This design was run with modified .lib files in place of the original ASAP7 PDK's. Gate delays, capacitances and power were changed (see the excerpt below), so these are not the results of the original ASAP7. The PDK's .lef, .gds and wire RC files are unchanged.

$ cat src/rtl/branch_resolver.sv
// Branch/jump resolver: evaluates one control-transfer op at a time,
// issues the fetch redirect, and holds flush while the pipeline drains.
module branch_resolver #(
  parameter int unsigned FLUSH_CYCLES = 2,
  parameter int unsigned CNT_W        = 16
) (
  input  logic             clk,
  input  logic             rst,
  input  logic             br_valid,
  output logic             br_ready,
  input  logic [2:0]       br_f3,
  input  logic             br_jal,
  input  logic             br_jalr,
  input  logic [31:0]      br_pc,
  input  logic [31:0]      br_imm,
  input  logic [31:0]      br_rs1,
  input  logic [31:0]      br_rs2,
  output logic [31:0]      cmp_rs1,
  output logic [31:0]      cmp_rs2,
  output logic [2:0]       cmp_f3,
  input  logic             cmp_taken,
  output logic             redir_valid,
  input  logic             redir_ready,
  output logic [31:0]      redir_pc,
  output logic [31:0]      link_pc,
  output logic             flush,
  output logic             misalign,
  output logic [CNT_W-1:0] br_cnt,
  output logic [CNT_W-1:0] taken_cnt
);

  typedef enum logic [1:0] {
    IDLE,
    EVAL,
    REDIR,
    FLUSH
  } state_t;

  state_t           state_q, state_d;
  logic [31:0]      rs1_q, rs1_d;
  logic [31:0]      rs2_q, rs2_d;
  logic [2:0]       f3_q, f3_d;
  logic             jal_q, jal_d;
  logic             jalr_q, jalr_d;
  logic [31:0]      pc_q, pc_d;
  logic [31:0]      imm_q, imm_d;
  logic [31:0]      redir_pc_q, redir_pc_d;
  logic [31:0]      link_pc_q, link_pc_d;
  logic             redir_valid_q, redir_valid_d;
  logic             flush_q, flush_d;
  logic             misalign_q, misalign_d;
  logic [3:0]       fcnt_q, fcnt_d;
  logic [CNT_W-1:0] br_cnt_q, br_cnt_d;
  logic [CNT_W-1:0] taken_cnt_q, taken_cnt_d;

  logic             is_slt;
  logic             taken;
  logic [31:0]      target;

  assign br_ready    = (state_q == IDLE) && !rst;
  assign cmp_rs1     = rs1_q;
  assign cmp_rs2     = rs2_q;
  assign cmp_f3      = f3_q;
  assign redir_valid = redir_valid_q;
  assign redir_pc    = redir_pc_q;
  assign link_pc     = link_pc_q;
  assign flush       = flush_q;
  assign misalign    = misalign_q;
  assign br_cnt      = br_cnt_q;
  assign taken_cnt   = taken_cnt_q;

  // Resolve decision and target from the latched op.
  always_comb begin
    is_slt = (f3_q == 3'b010) || (f3_q == 3'b011);
    taken  = jal_q || jalr_q || (cmp_taken && !is_slt);
    if (jalr_q) begin
      target = (rs1_q + imm_q) & ~32'd1;
    end else begin
      target = pc_q + imm_q;
    end
  end

  // Next-state and registered-output logic for the resolver FSM.
  always_comb begin
    state_d       = state_q;
    rs1_d         = rs1_q;
    rs2_d         = rs2_q;
    f3_d          = f3_q;
    jal_d         = jal_q;
    jalr_d        = jalr_q;
    pc_d          = pc_q;
    imm_d         = imm_q;
    redir_pc_d    = redir_pc_q;
    link_pc_d     = link_pc_q;
    redir_valid_d = redir_valid_q;
    flush_d       = flush_q;
    misalign_d    = 1'b0;
    fcnt_d        = fcnt_q;
    br_cnt_d      = br_cnt_q;
    taken_cnt_d   = taken_cnt_q;
    unique case (state_q)
      IDLE: begin
        if (br_valid && br_ready) begin
          rs1_d   = br_rs1;
          rs2_d   = br_rs2;
          f3_d    = br_f3;
          jal_d   = br_jal;
          jalr_d  = br_jalr;
          pc_d    = br_pc;
          imm_d   = br_imm;
          state_d = EVAL;
        end
      end
      EVAL: begin
        if (br_cnt_q != '1) begin
          br_cnt_d = br_cnt_q + CNT_W'(1);
        end
        state_d = IDLE;
        if (taken) begin
          redir_pc_d = target;
          link_pc_d  = pc_q + 32'd4;
          if (target[1:0] != 2'b00) begin
            misalign_d = 1'b1;
          end else begin
            state_d       = REDIR;
            redir_valid_d = 1'b1;
            flush_d       = 1'b1;
            if (taken_cnt_q != '1) begin
              taken_cnt_d = taken_cnt_q + CNT_W'(1);
            end
          end
        end
      end
      REDIR: begin
        if (redir_ready) begin
          state_d       = FLUSH;
          redir_valid_d = 1'b0;
          fcnt_d        = 4'(FLUSH_CYCLES - 1);
        end
      end
      FLUSH: begin
        if (fcnt_q == 4'd0) begin
          state_d = IDLE;
          flush_d = 1'b0;
        end else begin
          fcnt_d = fcnt_q - 4'd1;
        end
      end
    endcase
  end

  // State register; reset discards any in-flight op.
  always_ff @(posedge clk) begin
    if (rst) begin
      state_q       <= IDLE;
      rs1_q         <= '0;
      rs2_q         <= '0;
      f3_q          <= '0;
      jal_q         <= 1'b0;
      jalr_q        <= 1'b0;
      pc_q          <= '0;
      imm_q         <= '0;
      redir_pc_q    <= '0;
      link_pc_q     <= '0;
      redir_valid_q <= 1'b0;
      flush_q       <= 1'b0;
      misalign_q    <= 1'b0;
      fcnt_q        <= '0;
      br_cnt_q      <= '0;
      taken_cnt_q   <= '0;
    end else begin
      state_q       <= state_d;
      rs1_q         <= rs1_d;
      rs2_q         <= rs2_d;
      f3_q          <= f3_d;
      jal_q         <= jal_d;
      jalr_q        <= jalr_d;
      pc_q          <= pc_d;
      imm_q         <= imm_d;
      redir_pc_q    <= redir_pc_d;
      link_pc_q     <= link_pc_d;
      redir_valid_q <= redir_valid_d;
      flush_q       <= flush_d;
      misalign_q    <= misalign_d;
      fcnt_q        <= fcnt_d;
      br_cnt_q      <= br_cnt_d;
      taken_cnt_q   <= taken_cnt_d;
    end
  end

endmodule

$ cat config.mk
export PLATFORM = asap7
export DESIGN_NAME = branch_resolver
export DESIGN_NICKNAME = d
export VERILOG_FILES = /design/src/rtl/branch_resolver.sv
export SDC_FILE = /design/constraint.sdc
export NUM_CORES = 1
export LEC_CHECK = 0
export BC_NLDM_LIB_FILES = /design/modified/asap7sc7p5t_AO_RVT_FF_nldm_211120.lib /design/modified/asap7sc7p5t_INVBUF_RVT_FF_nldm_220122.lib /design/modified/asap7sc7p5t_OA_RVT_FF_nldm_211120.lib /design/modified/asap7sc7p5t_SIMPLE_RVT_FF_nldm_211120.lib /design/modified/asap7sc7p5t_SEQ_RVT_FF_nldm_220123.lib
export BUFFER_PORTS_ARGS = -buffer_cell BUFx2_ASAP7_75t_R
export CAP_MARGIN = 40
export CORE_MARGIN = 1.5
export CORE_UTILIZATION = 58
export CORNER = BC
export DETAILED_ROUTE_END_ITERATION = 8
export GPL_ROUTABILITY_DRIVEN = 0
export PLACE_DENSITY = 0.93
export SLEW_MARGIN = 20
export SYNTH_ARGS = -nofsm -noshare
export SYNTH_HDL_FRONTEND = slang
export SYNTH_SLANG_ARGS = --single-unit
$ cat constraint.sdc
# times in ps, capacitances in fF
create_clock -name clk -period 680 [get_ports clk]
set_clock_uncertainty 5 [all_clocks]
set_input_delay 102 -clock clk [delete_from_list [all_inputs] [get_ports clk]]
set_output_delay 102 -clock clk [all_outputs]
set_load 1 [all_outputs]
$ cat asap7_excerpts/config.mk
# Some lines of asap7/config.mk
# The design's config.mk overrides what is set with ?=.
export DONT_USE_CELLS          = *x1p*_ASAP7* *xp*_ASAP7*
export DONT_USE_CELLS          += SDF* ICG*
export IO_PLACER_H             ?= M4
export IO_PLACER_V             ?= M5
export MIN_ROUTING_LAYER       ?= M2
export MIN_CLK_ROUTING_LAYER   ?= M4
export MAX_ROUTING_LAYER       ?= M7
$ cat asap7_excerpts/tech.lef
# Some lines of asap7/lef/asap7_tech_1x_201209.lef
LAYER M1
  TYPE ROUTING ;
  DIRECTION VERTICAL ;
  PITCH 0.036 ;
  WIDTH 0.018 ;
END M1
LAYER M2
  TYPE ROUTING ;
  DIRECTION HORIZONTAL ;
  WIDTH 0.018 ;
  PITCH 0.045 0.036 ;
END M2
LAYER M3
  TYPE ROUTING ;
  DIRECTION VERTICAL ;
  PITCH 0.036 ;
  WIDTH 0.018 ;
END M3
LAYER M4
  TYPE ROUTING ;
  DIRECTION HORIZONTAL ;
  PITCH 0.048 ;
  WIDTH 0.024 ;
END M4
LAYER M5
  TYPE ROUTING ;
  DIRECTION VERTICAL ;
  PITCH 0.048 ;
  WIDTH 0.024 ;
END M5
LAYER M6
  TYPE ROUTING ;
  DIRECTION HORIZONTAL ;
  PITCH 0.064 ;
  WIDTH 0.032 ;
END M6
LAYER M7
  TYPE ROUTING ;
  DIRECTION VERTICAL ;
  PITCH 0.064 ;
  WIDTH 0.032 ;
  TYPE ROUTING ;
  DIRECTION VERTICAL ;
END M7
# Some lines of asap7/lef/asap7sc7p5t_28_R_1x_220121a.lef
SITE asap7sc7p5t
  CLASS CORE ;
  SIZE 0.054 BY 0.270 ;
END asap7sc7p5t
$ cat asap7_excerpts/setRC.tcl
# Some lines of asap7/setRC.tcl
# Resistance in kohm and capacitance in fF, per um of wire. Final timing uses extracted values instead.
set_layer_rc -layer M2 -resistance 4.62311E-02 -capacitance 1.84542E-01
set_layer_rc -layer M3 -resistance 3.63251E-02 -capacitance 1.53955E-01
set_layer_rc -layer M4 -resistance 2.03083E-02 -capacitance 1.89434E-01
set_layer_rc -layer M5 -resistance 1.93005E-02 -capacitance 1.71593E-01
set_layer_rc -layer M6 -resistance 1.18619E-02 -capacitance 1.76146E-01
set_layer_rc -layer M7 -resistance 1.25311E-02 -capacitance 1.47030E-01
set_wire_rc -signal -resistance 3.23151E-02 -capacitance 1.73323E-01
set_wire_rc -clock -resistance 5.13971E-02 -capacitance 1.44549E-01
$ cat asap7_excerpts/modified/cells.lib
/* modified .lib (not the original values) */
/* An excerpt, not the whole library; the values are the modified ones that the flow read. Cells:
   for some kinds of gate, the type with the most instances after synthesis of the first run. Some
   cells of the worst setup path after layout of the first run are included. Some of that path's
   arcs have their delay table, with only the index points near the path's slews and loads. Further
   tables are examples, with their first few index points only. All files have the units and
   conditions of the first. Everything else is left out. */
/* /design/modified/asap7sc7p5t_AO_RVT_FF_nldm_211120.lib (modified) */
library (asap7sc7p5t_AO_RVT_FF_nldm_211120) {
  delay_model : table_lookup;
  capacitive_load_unit (1,ff);
  leakage_power_unit : "1pW";
  time_unit : "1ps";
  voltage_unit : "1V";
  input_threshold_pct_fall : 50;
  input_threshold_pct_rise : 50;
  nom_voltage : 0.77;
  output_threshold_pct_fall : 50;
  output_threshold_pct_rise : 50;
  slew_lower_threshold_pct_fall : 10;
  slew_lower_threshold_pct_rise : 10;
  slew_upper_threshold_pct_fall : 90;
  slew_upper_threshold_pct_rise : 90;
  lu_table_template (delay_template_7x7_x1) {
    variable_1 : input_net_transition;
    variable_2 : total_output_net_capacitance;
  }
  cell (AO21x1_ASAP7_75t_R) {
    area : 0.08748;
    leakage_power () {
      value : 36.9068;
    }
    pin (Y) {
      direction : output;
      function : "(A1 * A2) + (B)";
      timing () {
        related_pin : "A1";
        timing_sense : positive_unate;
        timing_type : combinational;
        cell_rise (delay_template_7x7_x1) {
          index_1 ("5, 10, 20");
          index_2 ("0.72, 1.44");
          values ( \
            "19.6888, 23.321", \
            "21.0907, 24.7288", \
            "23.4118, 27.1165" \
          );
        }
      }
    }
    pin (A1) {
      direction : input;
      capacitance : 0.564207;
    }
    pin (A2) {
      direction : input;
      capacitance : 0.577097;
    }
    pin (B) {
      direction : input;
      capacitance : 0.577361;
    }
  }
}
/* /design/modified/asap7sc7p5t_INVBUF_RVT_FF_nldm_220122.lib (modified) */
library (asap7sc7p5t_INVBUF_RVT_FF_nldm_211120) {
  lu_table_template (delay_template_7x7_x1) {
    variable_1 : input_net_transition;
    variable_2 : total_output_net_capacitance;
  }
  cell (BUFx2_ASAP7_75t_R) {
    area : 0.0729;
    leakage_power () {
      value : 80.8901;
    }
    pin (Y) {
      direction : output;
      function : "A";
      timing () {
        related_pin : "A";
        timing_sense : positive_unate;
        timing_type : combinational;
        cell_rise (delay_template_7x7_x1) {
          index_1 ("5, 10");
          index_2 ("1.44, 2.88, 5.76");
          values ( \
            "16.4262, 19.3866, 24.636", \
            "18.4, 21.3528, 26.6054" \
          );
        }
      }
    }
    pin (A) {
      direction : input;
      capacitance : 0.703991;
    }
  }
  cell (INVx1_ASAP7_75t_R) {
    area : 0.04374;
    leakage_power () {
      value : 25.4406;
    }
    pin (Y) {
      direction : output;
      function : "!A";
      timing () {
        related_pin : "A";
        timing_sense : negative_unate;
        timing_type : combinational;
        cell_rise (delay_template_7x7_x1) {
          index_1 ("5, 10, 20");
          index_2 ("0.72, 1.44, 2.88");
          values ( \
            "5.92027, 8.17137, 12.5794", \
            "7.60503, 10.0883, 14.4764", \
            "9.98929, 13.2878, 18.4854" \
          );
        }
      }
    }
    pin (A) {
      direction : input;
      capacitance : 0.594833;
    }
  }
}
/* /design/modified/asap7sc7p5t_OA_RVT_FF_nldm_211120.lib (modified) */
library (asap7sc7p5t_OA_RVT_FF_nldm_211120) {
  lu_table_template (delay_template_7x7_x1) {
    variable_1 : input_net_transition;
    variable_2 : total_output_net_capacitance;
  }
  power_lut_template (power_template_7x7_x1) {
    variable_1 : input_transition_time;
    variable_2 : total_output_net_capacitance;
  }
  cell (OA211x2_ASAP7_75t_R) {
    area : 0.11664;
    pin (Y) {
      direction : output;
      function : "(A1 * B * C) + (A2 * B * C)";
      timing () {
        related_pin : "A2";
        timing_sense : positive_unate;
        timing_type : combinational;
        cell_rise (delay_template_7x7_x1) {
          index_1 ("5, 10, 20");
          index_2 ("1.44, 2.88");
          values ( \
            "27.4211, 31.6335", \
            "29.1637, 33.3119", \
            "33.2707, 37.3907" \
          );
        }
      }
    }
    pin (A1) {
      direction : input;
      capacitance : 0.643988;
    }
    pin (A2) {
      direction : input;
      capacitance : 0.678799;
    }
    pin (B) {
      direction : input;
      capacitance : 0.52005;
    }
    pin (C) {
      direction : input;
      capacitance : 0.532241;
    }
  }
  cell (OA21x2_ASAP7_75t_R) {
    area : 0.10206;
    leakage_power () {
      value : 71.0358;
    }
    pin (Y) {
      direction : output;
      function : "(A1 * B) + (A2 * B)";
      internal_power () {
        related_pin : "B";
        when : "(!A1 * A2)";
        rise_power (power_template_7x7_x1) {
          index_1 ("5, 10");
          index_2 ("1.44, 2.88, 5.76");
          values ( \
            "0.400191, 0.418711, 0.439349", \
            "0.389317, 0.406607, 0.428342" \
          );
        }
      }
    }
    pin (A1) {
      direction : input;
      capacitance : 0.735845;
    }
    pin (A2) {
      direction : input;
      capacitance : 0.771703;
    }
    pin (B) {
      direction : input;
      capacitance : 0.757222;
    }
  }
}
/* /design/modified/asap7sc7p5t_SIMPLE_RVT_FF_nldm_211120.lib (modified) */
library (asap7sc7p5t_SIMPLE_RVT_FF_nldm_250407) {
  lu_table_template (delay_template_7x7) {
    variable_1 : input_net_transition;
    variable_2 : total_output_net_capacitance;
  }
  power_lut_template (power_template_7x7) {
    variable_1 : input_transition_time;
    variable_2 : total_output_net_capacitance;
  }
  cell (AND2x2_ASAP7_75t_R) {
    area : 0.08748;
    cell_leakage_power : 51.1781;
    leakage_power () {
      value : 51.1781;
    }
    pin (Y) {
      direction : output;
      function : "(A * B)";
      timing () {
        related_pin : "A";
        timing_sense : positive_unate;
        timing_type : combinational;
        cell_rise (delay_template_7x7) {
          index_1 ("5, 10, 20");
          index_2 ("1.44, 2.88");
          values ( \
            "19.2043, 22.4927", \
            "20.4862, 23.7714", \
            "22.7738, 26.0765" \
          );
        }
      }
    }
    pin (A) {
      direction : input;
      capacitance : 0.508974;
    }
    pin (B) {
      direction : input;
      capacitance : 0.51931;
    }
  }
  cell (MAJx2_ASAP7_75t_R) {
    area : 0.13122;
    cell_leakage_power : 99.2873;
    leakage_power () {
      value : 99.2873;
    }
    pin (Y) {
      direction : output;
      function : "(A * B) + (A * C) + (B * C)";
      timing () {
        related_pin : "A";
        timing_sense : positive_unate;
        timing_type : combinational;
        cell_rise (delay_template_7x7) {
          index_1 ("5, 10, 20");
          index_2 ("1.44, 2.88, 5.76");
          values ( \
            "21.4346, 24.7508, 30.4239", \
            "23.2975, 26.6086, 32.2679", \
            "26.9827, 30.2839, 35.93" \
          );
        }
      }
    }
    pin (A) {
      direction : input;
      capacitance : 0.646887;
    }
    pin (B) {
      direction : input;
      capacitance : 1.22569;
    }
    pin (C) {
      direction : input;
      capacitance : 1.05552;
    }
  }
  cell (NAND2x1_ASAP7_75t_R) {
    area : 0.08748;
    cell_leakage_power : 35.0509;
    leakage_power () {
      value : 35.0509;
    }
    pin (Y) {
      direction : output;
      function : "(!A) + (!B)";
      timing () {
        related_pin : "A";
        timing_sense : negative_unate;
        timing_type : combinational;
        cell_rise (delay_template_7x7) {
          index_1 ("5, 10");
          index_2 ("0.72, 1.44");
          values ( \
            "11.1671, 14.0504", \
            "13.5273, 16.4278" \
          );
        }
      }
    }
    pin (A) {
      direction : input;
      capacitance : 0.917133;
    }
    pin (B) {
      direction : input;
      capacitance : 0.918467;
    }
  }
  cell (NOR2x1_ASAP7_75t_R) {
    area : 0.08748;
    cell_leakage_power : 26.1476;
    leakage_power () {
      value : 26.1476;
    }
    pin (Y) {
      direction : output;
      function : "(!A * !B)";
      timing () {
        related_pin : "A";
        timing_sense : negative_unate;
        timing_type : combinational;
        cell_rise (delay_template_7x7) {
          index_1 ("5, 10");
          index_2 ("0.72, 1.44");
          values ( \
            "10.0907, 12.9001", \
            "11.9032, 14.8023" \
          );
        }
      }
    }
    pin (A) {
      direction : input;
      capacitance : 1.20928;
    }
    pin (B) {
      direction : input;
      capacitance : 1.22565;
    }
  }
  cell (OR2x2_ASAP7_75t_R) {
    area : 0.08748;
    cell_leakage_power : 53.3995;
    leakage_power () {
      value : 53.3995;
    }
    pin (Y) {
      direction : output;
      function : "(A) + (B)";
    }
    pin (A) {
      direction : input;
      capacitance : 0.694684;
    }
    pin (B) {
      direction : input;
      capacitance : 0.692171;
    }
  }
  cell (OR3x2_ASAP7_75t_R) {
    area : 0.10206;
    pin (Y) {
      direction : output;
      function : "(A) + (B) + (C)";
      timing () {
        related_pin : "C";
        timing_sense : positive_unate;
        timing_type : combinational;
        cell_fall (delay_template_7x7) {
          index_1 ("20, 40");
          index_2 ("1.44, 2.88, 5.76");
          values ( \
            "42.9666, 47.6008, 55.108", \
            "47.6652, 52.3978, 60.0118" \
          );
        }
      }
    }
    pin (A) {
      direction : input;
      capacitance : 0.792031;
    }
    pin (B) {
      direction : input;
      capacitance : 0.741892;
    }
    pin (C) {
      direction : input;
      capacitance : 0.778524;
    }
  }
  cell (OR4x2_ASAP7_75t_R) {
    area : 0.11664;
    pin (Y) {
      direction : output;
      function : "(A) + (B) + (C) + (D)";
      timing () {
        related_pin : "D";
        timing_sense : positive_unate;
        timing_type : combinational;
        cell_fall (delay_template_7x7) {
          index_1 ("20, 40, 80, 160");
          index_2 ("2.88, 5.76");
          values ( \
            "59.075, 67.4128", \
            "63.2616, 71.6076", \
            "69.5275, 78.1312", \
            "80.1724, 89.0225" \
          );
        }
      }
    }
    pin (A) {
      direction : input;
      capacitance : 0.794913;
    }
    pin (B) {
      direction : input;
      capacitance : 0.742904;
    }
    pin (C) {
      direction : input;
      capacitance : 0.740136;
    }
    pin (D) {
      direction : input;
      capacitance : 0.761955;
    }
  }
  cell (OR5x2_ASAP7_75t_R) {
    area : 0.13122;
    pin (Y) {
      direction : output;
      function : "(A) + (B) + (C) + (D) + (E)";
      timing () {
        related_pin : "E";
        timing_sense : positive_unate;
        timing_type : combinational;
        cell_fall (delay_template_7x7) {
          index_1 ("20, 40");
          index_2 ("2.88, 5.76");
          values ( \
            "70.993, 80.0966", \
            "74.8795, 83.9855" \
          );
        }
      }
    }
    pin (A) {
      direction : input;
      capacitance : 0.686388;
    }
    pin (B) {
      direction : input;
      capacitance : 0.632277;
    }
    pin (C) {
      direction : input;
      capacitance : 0.62987;
    }
    pin (D) {
      direction : input;
      capacitance : 0.62972;
    }
    pin (E) {
      direction : input;
      capacitance : 0.680508;
    }
  }
  cell (XOR2x2_ASAP7_75t_R) {
    area : 0.16038;
    cell_leakage_power : 72.5512;
    leakage_power () {
      value : 72.5512;
    }
    pin (Y) {
      direction : output;
      function : "(A * !B) + (!A * B)";
      timing () {
        related_pin : "B";
        timing_sense : non_unate;
        timing_type : combinational;
        cell_rise (delay_template_7x7) {
          index_1 ("20, 40");
          index_2 ("1.44, 2.88, 5.76");
          values ( \
            "48.1989, 52.6587, 60.2601", \
            "55.7279, 60.1678, 67.7593" \
          );
        }
      }
      internal_power () {
        related_pin : "B";
        rise_power (power_template_7x7) {
          index_1 ("5, 10, 20");
          index_2 ("1.44, 2.88");
          values ( \
            "1.33895, 1.35294", \
            "1.32628, 1.34309", \
            "1.31909, 1.33486" \
          );
        }
      }
    }
    pin (A) {
      direction : input;
      capacitance : 0.896243;
    }
    pin (B) {
      direction : input;
      capacitance : 0.973566;
    }
  }
}
/* /design/modified/asap7sc7p5t_SEQ_RVT_FF_nldm_220123.lib (modified) */
library (asap7sc7p5t_SEQ_RVT_FF_nldm_220123) {
  lu_table_template (delay_template_7x7) {
    variable_1 : input_net_transition;
    variable_2 : total_output_net_capacitance;
  }
  power_lut_template (passive_power_template_7x1) {
    variable_1 : input_transition_time;
  }
  cell (DFFHQNx1_ASAP7_75t_R) {
    area : 0.2916;
    leakage_power () {
      value : 111.517;
    }
    pin (QN) {
      direction : output;
      function : "IQN";
      timing () {
        related_pin : "CLK";
        timing_sense : non_unate;
        timing_type : rising_edge;
        cell_fall (delay_template_7x7) {
          index_1 ("5, 10, 20, 40");
          index_2 ("0.72, 1.44, 2.88, 5.76");
          values ( \
            "51.5536, 57.2624, 66.5048, 80.6808", \
            "53.9936, 59.7074, 68.952, 83.1264", \
            "58.3376, 64.053, 73.2878, 87.4669", \
            "64.6291, 70.3269, 79.5597, 93.7384" \
          );
        }
      }
    }
    pin (CLK) {
      direction : input;
      capacitance : 0.475029;
      internal_power () {
        when : "(!D * !QN)";
        fall_power (passive_power_template_7x1) {
          index_1 ("5, 10");
          values ( \
            "1.37958, 1.36845" \
          );
        }
      }
    }
    pin (D) {
      direction : input;
      capacitance : 0.565429;
    }
    ff (IQN,IQNN) {
      clocked_on : "CLK";
      next_state : "!D";
    }
  }
}
# results with the modified .lib
## Cells and area after synthesis of the first run, for the excerpt's cell types

Instances and area:

| cell type | number | area of all instances (um2) |
|---|---|---|
| DFFHQNx1 | 238 | 69.401 |
| OA21x2 | 204 | 20.820 |
| INVx1 | 203 | 8.879 |
| BUFx2 | 114 | 8.311 |
| NAND2x1 | 112 | 9.798 |
| XOR2x2 | 85 | 13.632 |
| AND2x2 | 82 | 7.173 |
| OR2x2 | 70 | 6.124 |
| MAJx2 | 58 | 7.611 |
| AO21x1 | 51 | 4.461 |
| OA211x2 | 47 | 5.482 |
| NOR2x1 | 30 | 2.624 |
| OR5x2 | 3 | 0.394 |
| OR4x2 | 3 | 0.350 |
| OR3x2 | 2 | 0.204 |
| types not in the excerpt (31) | 463 | 57.256 |
| all cells | 1,765 | 222.520 |

## Slew, load and delay along the final worst setup path of the first run

With extracted wires. A load is pins plus wire; the timer also models wire resistance, so a delay can differ from the table's value at that load.

- Path type: reg2reg
- Clock arrival at the launching flip-flop: 100.8 ps

Arc by arc:

| cell type | timing arc | edges | wire delay to the input (ps) | input slew (ps) | fanout | load capacitance (fF) | arc delay (ps) | output arrival (ps) |
|---|---|---|---|---|---|---|---|---|
| DFFHQNx1 | CLK->QN | rise->fall | 0.0 | 16.8 | 2 | 1.85 | 65.2 | 166.0 |
| OR5x2 | E->Y | fall->fall | 0.3 | 31.9 | 5 | 4.88 | 79.4 | 245.6 |
| OR5x2 | C->Y | fall->fall | 0.5 | 38.7 | 6 | 5.52 | 82.0 | 328.1 |
| OR5x2 | D->Y | fall->fall | 0.9 | 41.0 | 5 | 5.05 | 82.1 | 411.1 |
| OR4x2 | D->Y | fall->fall | 0.6 | 41.0 | 3 | 3.26 | 64.4 | 476.1 |
| OR4x2 | D->Y | fall->fall | 0.3 | 30.0 | 4 | 3.76 | 63.6 | 540.0 |
| OR3x2 | C->Y | fall->fall | 0.3 | 32.8 | 4 | 4.50 | 54.7 | 595.0 |
| OR3x2 | C->Y | fall->fall | 0.6 | 32.4 | 2 | 1.71 | 46.7 | 642.3 |
| XOR2x2 | B->Y | fall->rise | 0.1 | 20.4 | 1 | 0.71 | 46.1 | 688.5 |
| OA211x2 | A2->Y | rise->rise | 0.0 | 12.8 | 1 | 0.74 | 28.3 | 716.8 |

- Arrival time: 716.9 ps
- Required time: 756.3 ps
- Path slack: 39.5 ps

# results with the modified .lib
==> results of run 1 <==
## cell families after synthesis
family | count (synthesis)
compound gates | 550
simple gates | 446
buf+inv | 333
flops | 238
xor+xnor | 138
fa+ha+maj | 60
## layout make-up
type,count,area [µm²]
timing repair buffer,342,26.4
clock buffer,32,4.97
clock inverter,11,0.539
fill,1882,131
sequential,238,69.4
tap,144,4.20
multi-input combinational,1194,134
inverter,203,8.89
## final timing paths
| check | startpoint | cells past startpoint | endpoint | slack (ps) |
|---|---|---|---|---|
| setup / recovery | pc_q[6] | 9 | link_pc[31] | 39 |
| hold / removal | br_rs2[27] | 2 | cmp_rs2[27] | 11 |
| setup reg to reg | pc_q[6] | 9 | link_pc[31] | 39 |
| hold reg to reg | fcnt_q[3] | 2 | fcnt_q[3] | 60 |
## where the power goes
part           switching (mW)  total (mW)  internal (mW)
logic                   0.270       0.755          0.485
clock network           0.179       0.483          0.304
registers              0.0827        1.21           1.12
## per-layer routing
layer,part of all wire,track usage
M7,0,0
M6,0,0
M5,0.046,0.0327
M4,0.15,0.0476
M3,0.46,0.220
M2,0.35,0.254
## critical path, stage by stage (launching register included)
cell and delay [ps]:
DFFHQNx1 65, OR5x2 79, OR5x2 82, OR5x2 82
OR4x2 64, OR4x2 64, OR3x2 55, OR3x2 47
XOR2x2 46, OA211x2 28
## Yosys cell counts (16+ instances only)
master	n
DFFHQNx1	238
NOR2x1	30
XOR2x2	85
AND2x2	82
OAI21x1	156
OR2x2	70
AO221x1	16
AND3x1	55
OR3x1	37
NAND2x1	112
AO21x1	51
MAJx2	58
INVx1	203
OA211x2	47
XNOR2x2	53
OA21x2	204
AOI21x1	20
BUFx2	114
## sequential cells by signal (all words and copies together) (netlist names), 4 cells and up
register / count
cmp_rs2: 32
taken_cnt: 16
br_cnt: 16
pc_q: 32
imm_q: 32
cmp_rs1: 32
link_pc: 32
fcnt_q: 4
redir_pc: 32
==> metrics.md, run 1 <==
| Metric | Value |
|---|---|
| Status | finished clean |
| Main area contributors after synthesis | DFFHQNx1 31%, OA21x2 9.4%, OAI21x1 8.2%, XOR2x2 6.1%, NAND2x1 4.4% |
| Syn nets | around 1900 |
| Post-synth top area share | 0.312 |
| Clk buf depth | 3 |
| Row count | 72 |
| Slew HR | 0.296 |
| Vias in the first global route | 15152 |
| Clk slew on worst S/H paths | approximately 17 ps |
| Max Cap Viol | 0 |
| Share of cells above drive strength 1 | 0.506 |
| Yosys warning count | 1 |
| DRT M2 WL | 1.76 mm |
| Worst Max-Slew Pin Slew | 225 ps |
| Dominant synthesized flop cell | DFFHQNx1 |
| Final core utilization | 0.654 |
| Post-Layout Cell Count | 2164 |
| Synth cell types | 46 |
| Synthesis-stage register bit count | 238 |
| Syn_area_per_cell | 0.126 µm² |
| Simple-gate portion of the synthesized area | 0.185 |
| Final Hold Viols | 0 |
| Crit-path max FO | 6 |
| Min-delay worst type | input pin to flop |
| WL M3 | 2.27 mm |
| Minimum clock period | 641 ps |
| Core area | 380 µm² |
| Fmax | 1560 MHz |
| Commonest non-fill, non-tap cell in the layout | BUFx2 |
| Sequential-to-total area share from yosys stat | 0.312 |
| Slew Viols, Final | 0 |
| Leakage | approximately 110 nW |
| Final Setup Violations | 0 |
| Root buf cell | BUFx4 |
| Global-route wire length before repair | approximately 7.6 mm |
| Num ports | 305 |
| Clk sinks | about 240 |
| Post-synthesis compound-gate area fraction | 0.283 |
| Clock buffer count from CTS | 24 |
| CP required | 756 ps |
| Most frequent cells in the layout | 303 x BUFx2, 237 x DFFHQNx1, 211 x INVx1 |
| Total wire length | ~5.0 mm |
| Placed insts | 2121 |
| Crit end category | flop |
| Async SR Flop Fraction | 0 |
| Peak supply drop | 2.72 mV |
| Routed M4 length | 723 µm |
| Synthesized cell area | 223 µm² |
| Area share of fa/ha/maj cells after synthesis | 0.0360 |
| Total power draw | 2.45 mW |
| Initial Utilization | 0.586 |
| Post-DP HPWL | 3.99 mm |
| CTS tree | built |
| Via Count | 16271 |
| I/O Buffers | 304 |
| Design Area, Final | 249 µm² |
| Arr. time, crit path | 717 ps |
| Setup slack after layout | 39.5 ps |
| Via density | 7.52 |
| Die Footprint | 510 µm² |
| Pwr Density | 9830 nW/µm² |
| Post-CTS Setup Inserts | 0 |
| Post-synth top area cell | DFFHQNx1 |
| GRT Total Usage | 0.113 |
| Clk Latency, worst-skew pair | 102 ps |
| Vert. Die Dim | 22.6 µm |
| Synth-to-layout area growth | 11.8% |
| Antenna viol nets, final | 0 |
| Largest net degree at the start of global routing | 68 |
| Hold buffers post-CTS | 0 |
| Largest family of logic cells by synthesized area | compound AO/OA/AOI/OAI gates |
| XOR/XNOR share of the synthesized area | 0.0995 |
| DR pass1 iterations | 6 |
| Hold WS | roughly 11 ps |
| Pre-CTS setup slack | 45.7 ps |
| N_diodes | 0 |
| PostCTS Resize Cnt | 0 |
| DR WL/cell | ~2.3 µm |
| Startpoint types | flop |
| Final worst-path cycle share | 0.942 |
| Initial DRC count | 305 |
| DIE WIDTH | 22.6 µm |
| Mapped Cells | 1765 |
| Gr ovfl total | 0 |
| Total Nets Final | 2143 |
| Setup TNS | 0 ps |
| Dpl cell area | ~240 µm² |
| Critical path type | flop to flop |
| H-tree levels | 1 |
| DR DRC count | 0 |
| Unrepaired setup endpoints after global routing | false |
Note: power is estimated with default switching activity, not from simulation.
==> inputs of run 2 (changes only) <==
--- a/config.mk
+++ b/config.mk
@@ -9,11 +9,12 @@
 export BUFFER_PORTS_ARGS = -buffer_cell BUFx2_ASAP7_75t_R
 export CAP_MARGIN = 40
 export CORE_MARGIN = 1.5
-export CORE_UTILIZATION = 58
+export CORE_UTILIZATION = 52
 export CORNER = BC
 export DETAILED_ROUTE_END_ITERATION = 8
 export GPL_ROUTABILITY_DRIVEN = 0
-export PLACE_DENSITY = 0.93
+export PLACE_DENSITY = 0.89
+export RECOVER_POWER = 100
 export SLEW_MARGIN = 20
 export SYNTH_ARGS = -nofsm -noshare
 export SYNTH_HDL_FRONTEND = slang
==> constraint.sdc (replaced) <==
# times in ps, capacitances in fF
create_clock -name clk -period 570 [get_ports clk]
set_clock_uncertainty 5 [all_clocks]
set_input_delay 85.5 -clock clk [delete_from_list [all_inputs] [get_ports clk]]
set_output_delay 85.5 -clock clk [all_outputs]
set_load 1 [all_outputs]
# results with the modified .lib
==> run 2 against run 1 <==
Compared with the run above: largest cell class unchanged; sequential cell count unchanged; the flow now finishes with violations (setup timing); critical endpoint unchanged; sequential power up 18%; utilization shrank 3.7 points; critical path depth did not move.
==> metrics.md, run 2 (same netlist as run 1, synthesis figures left out) <==
| Metric | Value |
|---|---|
| Violated checks | setup timing |
| H-tree levels | 1 (unchanged) |
| DR DRC count | 0 (unchanged) |
| Clk slew on worst S/H paths | 19 ps (+2 ps) |
| WL M3 | 2.50 mm (+10%) |
| DR pass1 iterations | 4 (-2) |
| End of the critical path | link_pc[31] |
| Fmax | 1750 MHz (+12%) |
| Final Hold Viols | 0 (unchanged) |
| PostCTS Resize Cnt | 0 (unchanged) |
| Register-to-Register Path Depth | 9 (unchanged) |
| Crit-path max FO | 4 (-2) |
| Commonest non-fill, non-tap cell in the layout | BUFx2 |
| Slew HR | 0.318 (+0.0211) |
| Peak supply drop | 3.65 mV (+34%) |
| DRT M2 WL | 1.88 mm (+6.9%) |
| Unrepaired setup endpoints after global routing | true |
| Antenna viol nets, final | 0 (unchanged) |
| Cell Chain, Critical Path | OR5x2 > OR5x2 > OR5x2 > OR4x2 > OR4x2 > OR3x2 > OR3x2 > XOR2x2 > OA211x2 |
| Core area | 423 µm² (+11%) |
| Vias in the first global route | 16037 (+5.8%) |
| Crit end category | flop |
| Share of cells above drive strength 1 | 0.544 (+0.0376) |
| CP required | 649 ps (-108 ps) |
| Worst Max-Slew Pin Slew | 218 ps (-6.77 ps) |
| Total wire length | 5.31 mm (+6.6%) |
| Clk network pwr share | 0.203 (+0.005) |
| Fillcell total | 1988 (+5.6%) |
| Minimum clock period | 571 ps (-69.5 ps) |
| Row count | 76 (+5.6%) |
| Switching Power | 0.653 mW (+23%) |
| Clk sinks | 238 (unchanged) |
| Clock buffer count from CTS | 24 (unchanged) |
| Most frequent cells in the layout | 449 x BUFx2, 236 x DFFHQNx1, 207 x INVx1 |
| Num ports | 305 (unchanged) |
| Synth-to-layout area growth | 17.4% |
| Largest net degree at the start of global routing | 57 (-16%) |
| Critical path type | flop to flop |
| Routed M4 length | 718 µm (-0.69%) |
| N_diodes | 0 (unchanged) |
| Switching share of power | 0.217 (-0.000722) |
| CP max-delay cell | OR5x2 |
| Most frequent CP cell | OR5x2 |
| Worst R2R Setup Slack | -1 ps (-41 ps) |
| Vert. Die Dim | 23.7 µm (+4.9%) |
| Die Footprint | 561 µm² (+10%) |
| Internal | 2.36 mW (+23%) |
| RR Endpoint | link_pc[31] |
| Slew Viols, Final | 0 (unchanged) |
| GRT Total Usage | 0.110 (-0.00311) |
| Pwr Density | 11500 nW/µm² (+17%) |
| Final core utilization | 0.617 (-0.0370) |
| Max Cap Viol | 0 (unchanged) |
| Status | finished, violations left |
| Post-DP HPWL | 4.17 mm (+4.5%) |
| Global-route wire length before repair | 8.15 mm (+7.2%) |
| Setup TNS | -1.07 ps (-1.07 ps) |
| Combinational group share of total power | 0.324 (+0.015) |
| Worst path max stage delay | 74 ps (-8 ps) |
| Leakage | 116 nW (+7.7%) |
| I/O Buffers | 304 (unchanged) |
| Arr. time, crit path | 650 ps (-67 ps) |
| Setup slack after layout | -1.07 ps (-40.5 ps) |
| Total power draw | 3.01 mW (+23%) |
| Worst Hold Launch | br_rs1[17] |
| Initial DRC count | 341 (+12%) |
| Root buf cell | BUFx4 |
| Via Count | 17210 (+5.8%) |
| Total Nets Final | 2300 (+7.3%) |
| CTS tree | built |
| Gr ovfl total | 0 (unchanged) |
| Startpoint types | flop |
| DR WL/cell | 2.28 µm (-0.99%) |
| Initial Utilization | 0.526 (-0.0599) |
| Final worst-path cycle share | 1.00 (+0.0599) |
| Clk Latency, worst-skew pair | 102 ps (about the same) |
| CP startpoint | pc_q[5] |
| Sequential Power Share | 0.474 (-0.020) |
| DIE WIDTH | 23.7 µm (+4.9%) |
| Min-delay worst type | input pin to flop |
| Via density | 7.39 (-1.8%) |
| Final Setup Violations | 1 (+1) |
| Worst flop-to-flop path startpoint | pc_q[5] |
| Clk buf depth | 3 (unchanged) |
run 2: worst min-delay path by stage:
stage	end	slack, ps	cells past startpoint
2_1_floorplan	fcnt_q[3]	54	2
3_3_place_gp	fcnt_q[3]	56	2
3_5_place_dp	fcnt_q[3]	59	2
4_1_cts	cmp_rs2[28]	3	3
5_1_grt	cmp_rs2[23]	2	3
6_report	cmp_rs1[17]	11	3
run 2: critical path: cells and delay by family, from the launching register on:
kind             cells  cell delay [ps]
AND/OR/NAND/NOR      7              403
flip-flops           1               71
XOR/XNOR             1               45
AO/OA/AOI/OAI        1               28
run 2: routing by layer:
metal / track usage / up-vias / share of wire
M5: 0.0265 / 0 / 0.040
M6: 0 / 0 / 0
M4: 0.0390 / 208 / 0.14
M2: 0.247 / 9137 / 0.35
M7: 0 / - / 0
M3: 0.222 / 1147 / 0.47
M1: - / 6718 / -
run 2: cell type report:
type                            count  area [µm²]  area share
Inverter                          203        8.89      0.0340
Tap cell                          152        4.43      0.0170
Sequential cell                   238        69.4       0.266
Multi-Input combinational cell   1194         134       0.514
Timing Repair Buffer              499        38.5       0.147
Clock inverter                      9       0.525     0.00201
Clock buffer                       35        5.32      0.0204
run 2: power groups by stage:
stage	Sequential, mW	Combinational (mW)	Clock (mW)
after floorplan	1.43	0.809	0
after global placement	1.46	0.916	0
after detailed placement	1.47	0.930	0
after CTS	1.43	0.962	0.614
after global routing	1.43	1.01	0.634
final	1.43	0.975	0.610
run 2: timing repair:
item	CTS	global route
pin swaps	2	1
cloned	0	0
setup buffers	1	1
endpoints found under the setup margin	1	1
endpoints found under the hold margin	132	0
hold buffers	132	0
run 2: metrics by stage:
step	area, µm²	setup slack (ps)	cells	hold WS [ps]
floorplan	223	-63.6	1765	54.4
global placement	244	-6.39	2148	55.9
detailed placement	246	-11.9	2152	58.5
CTS	262	-5.78	2329	3.18
global route	261	-11.0	2330	2.16
finish	261	-1.07	2330	10.8
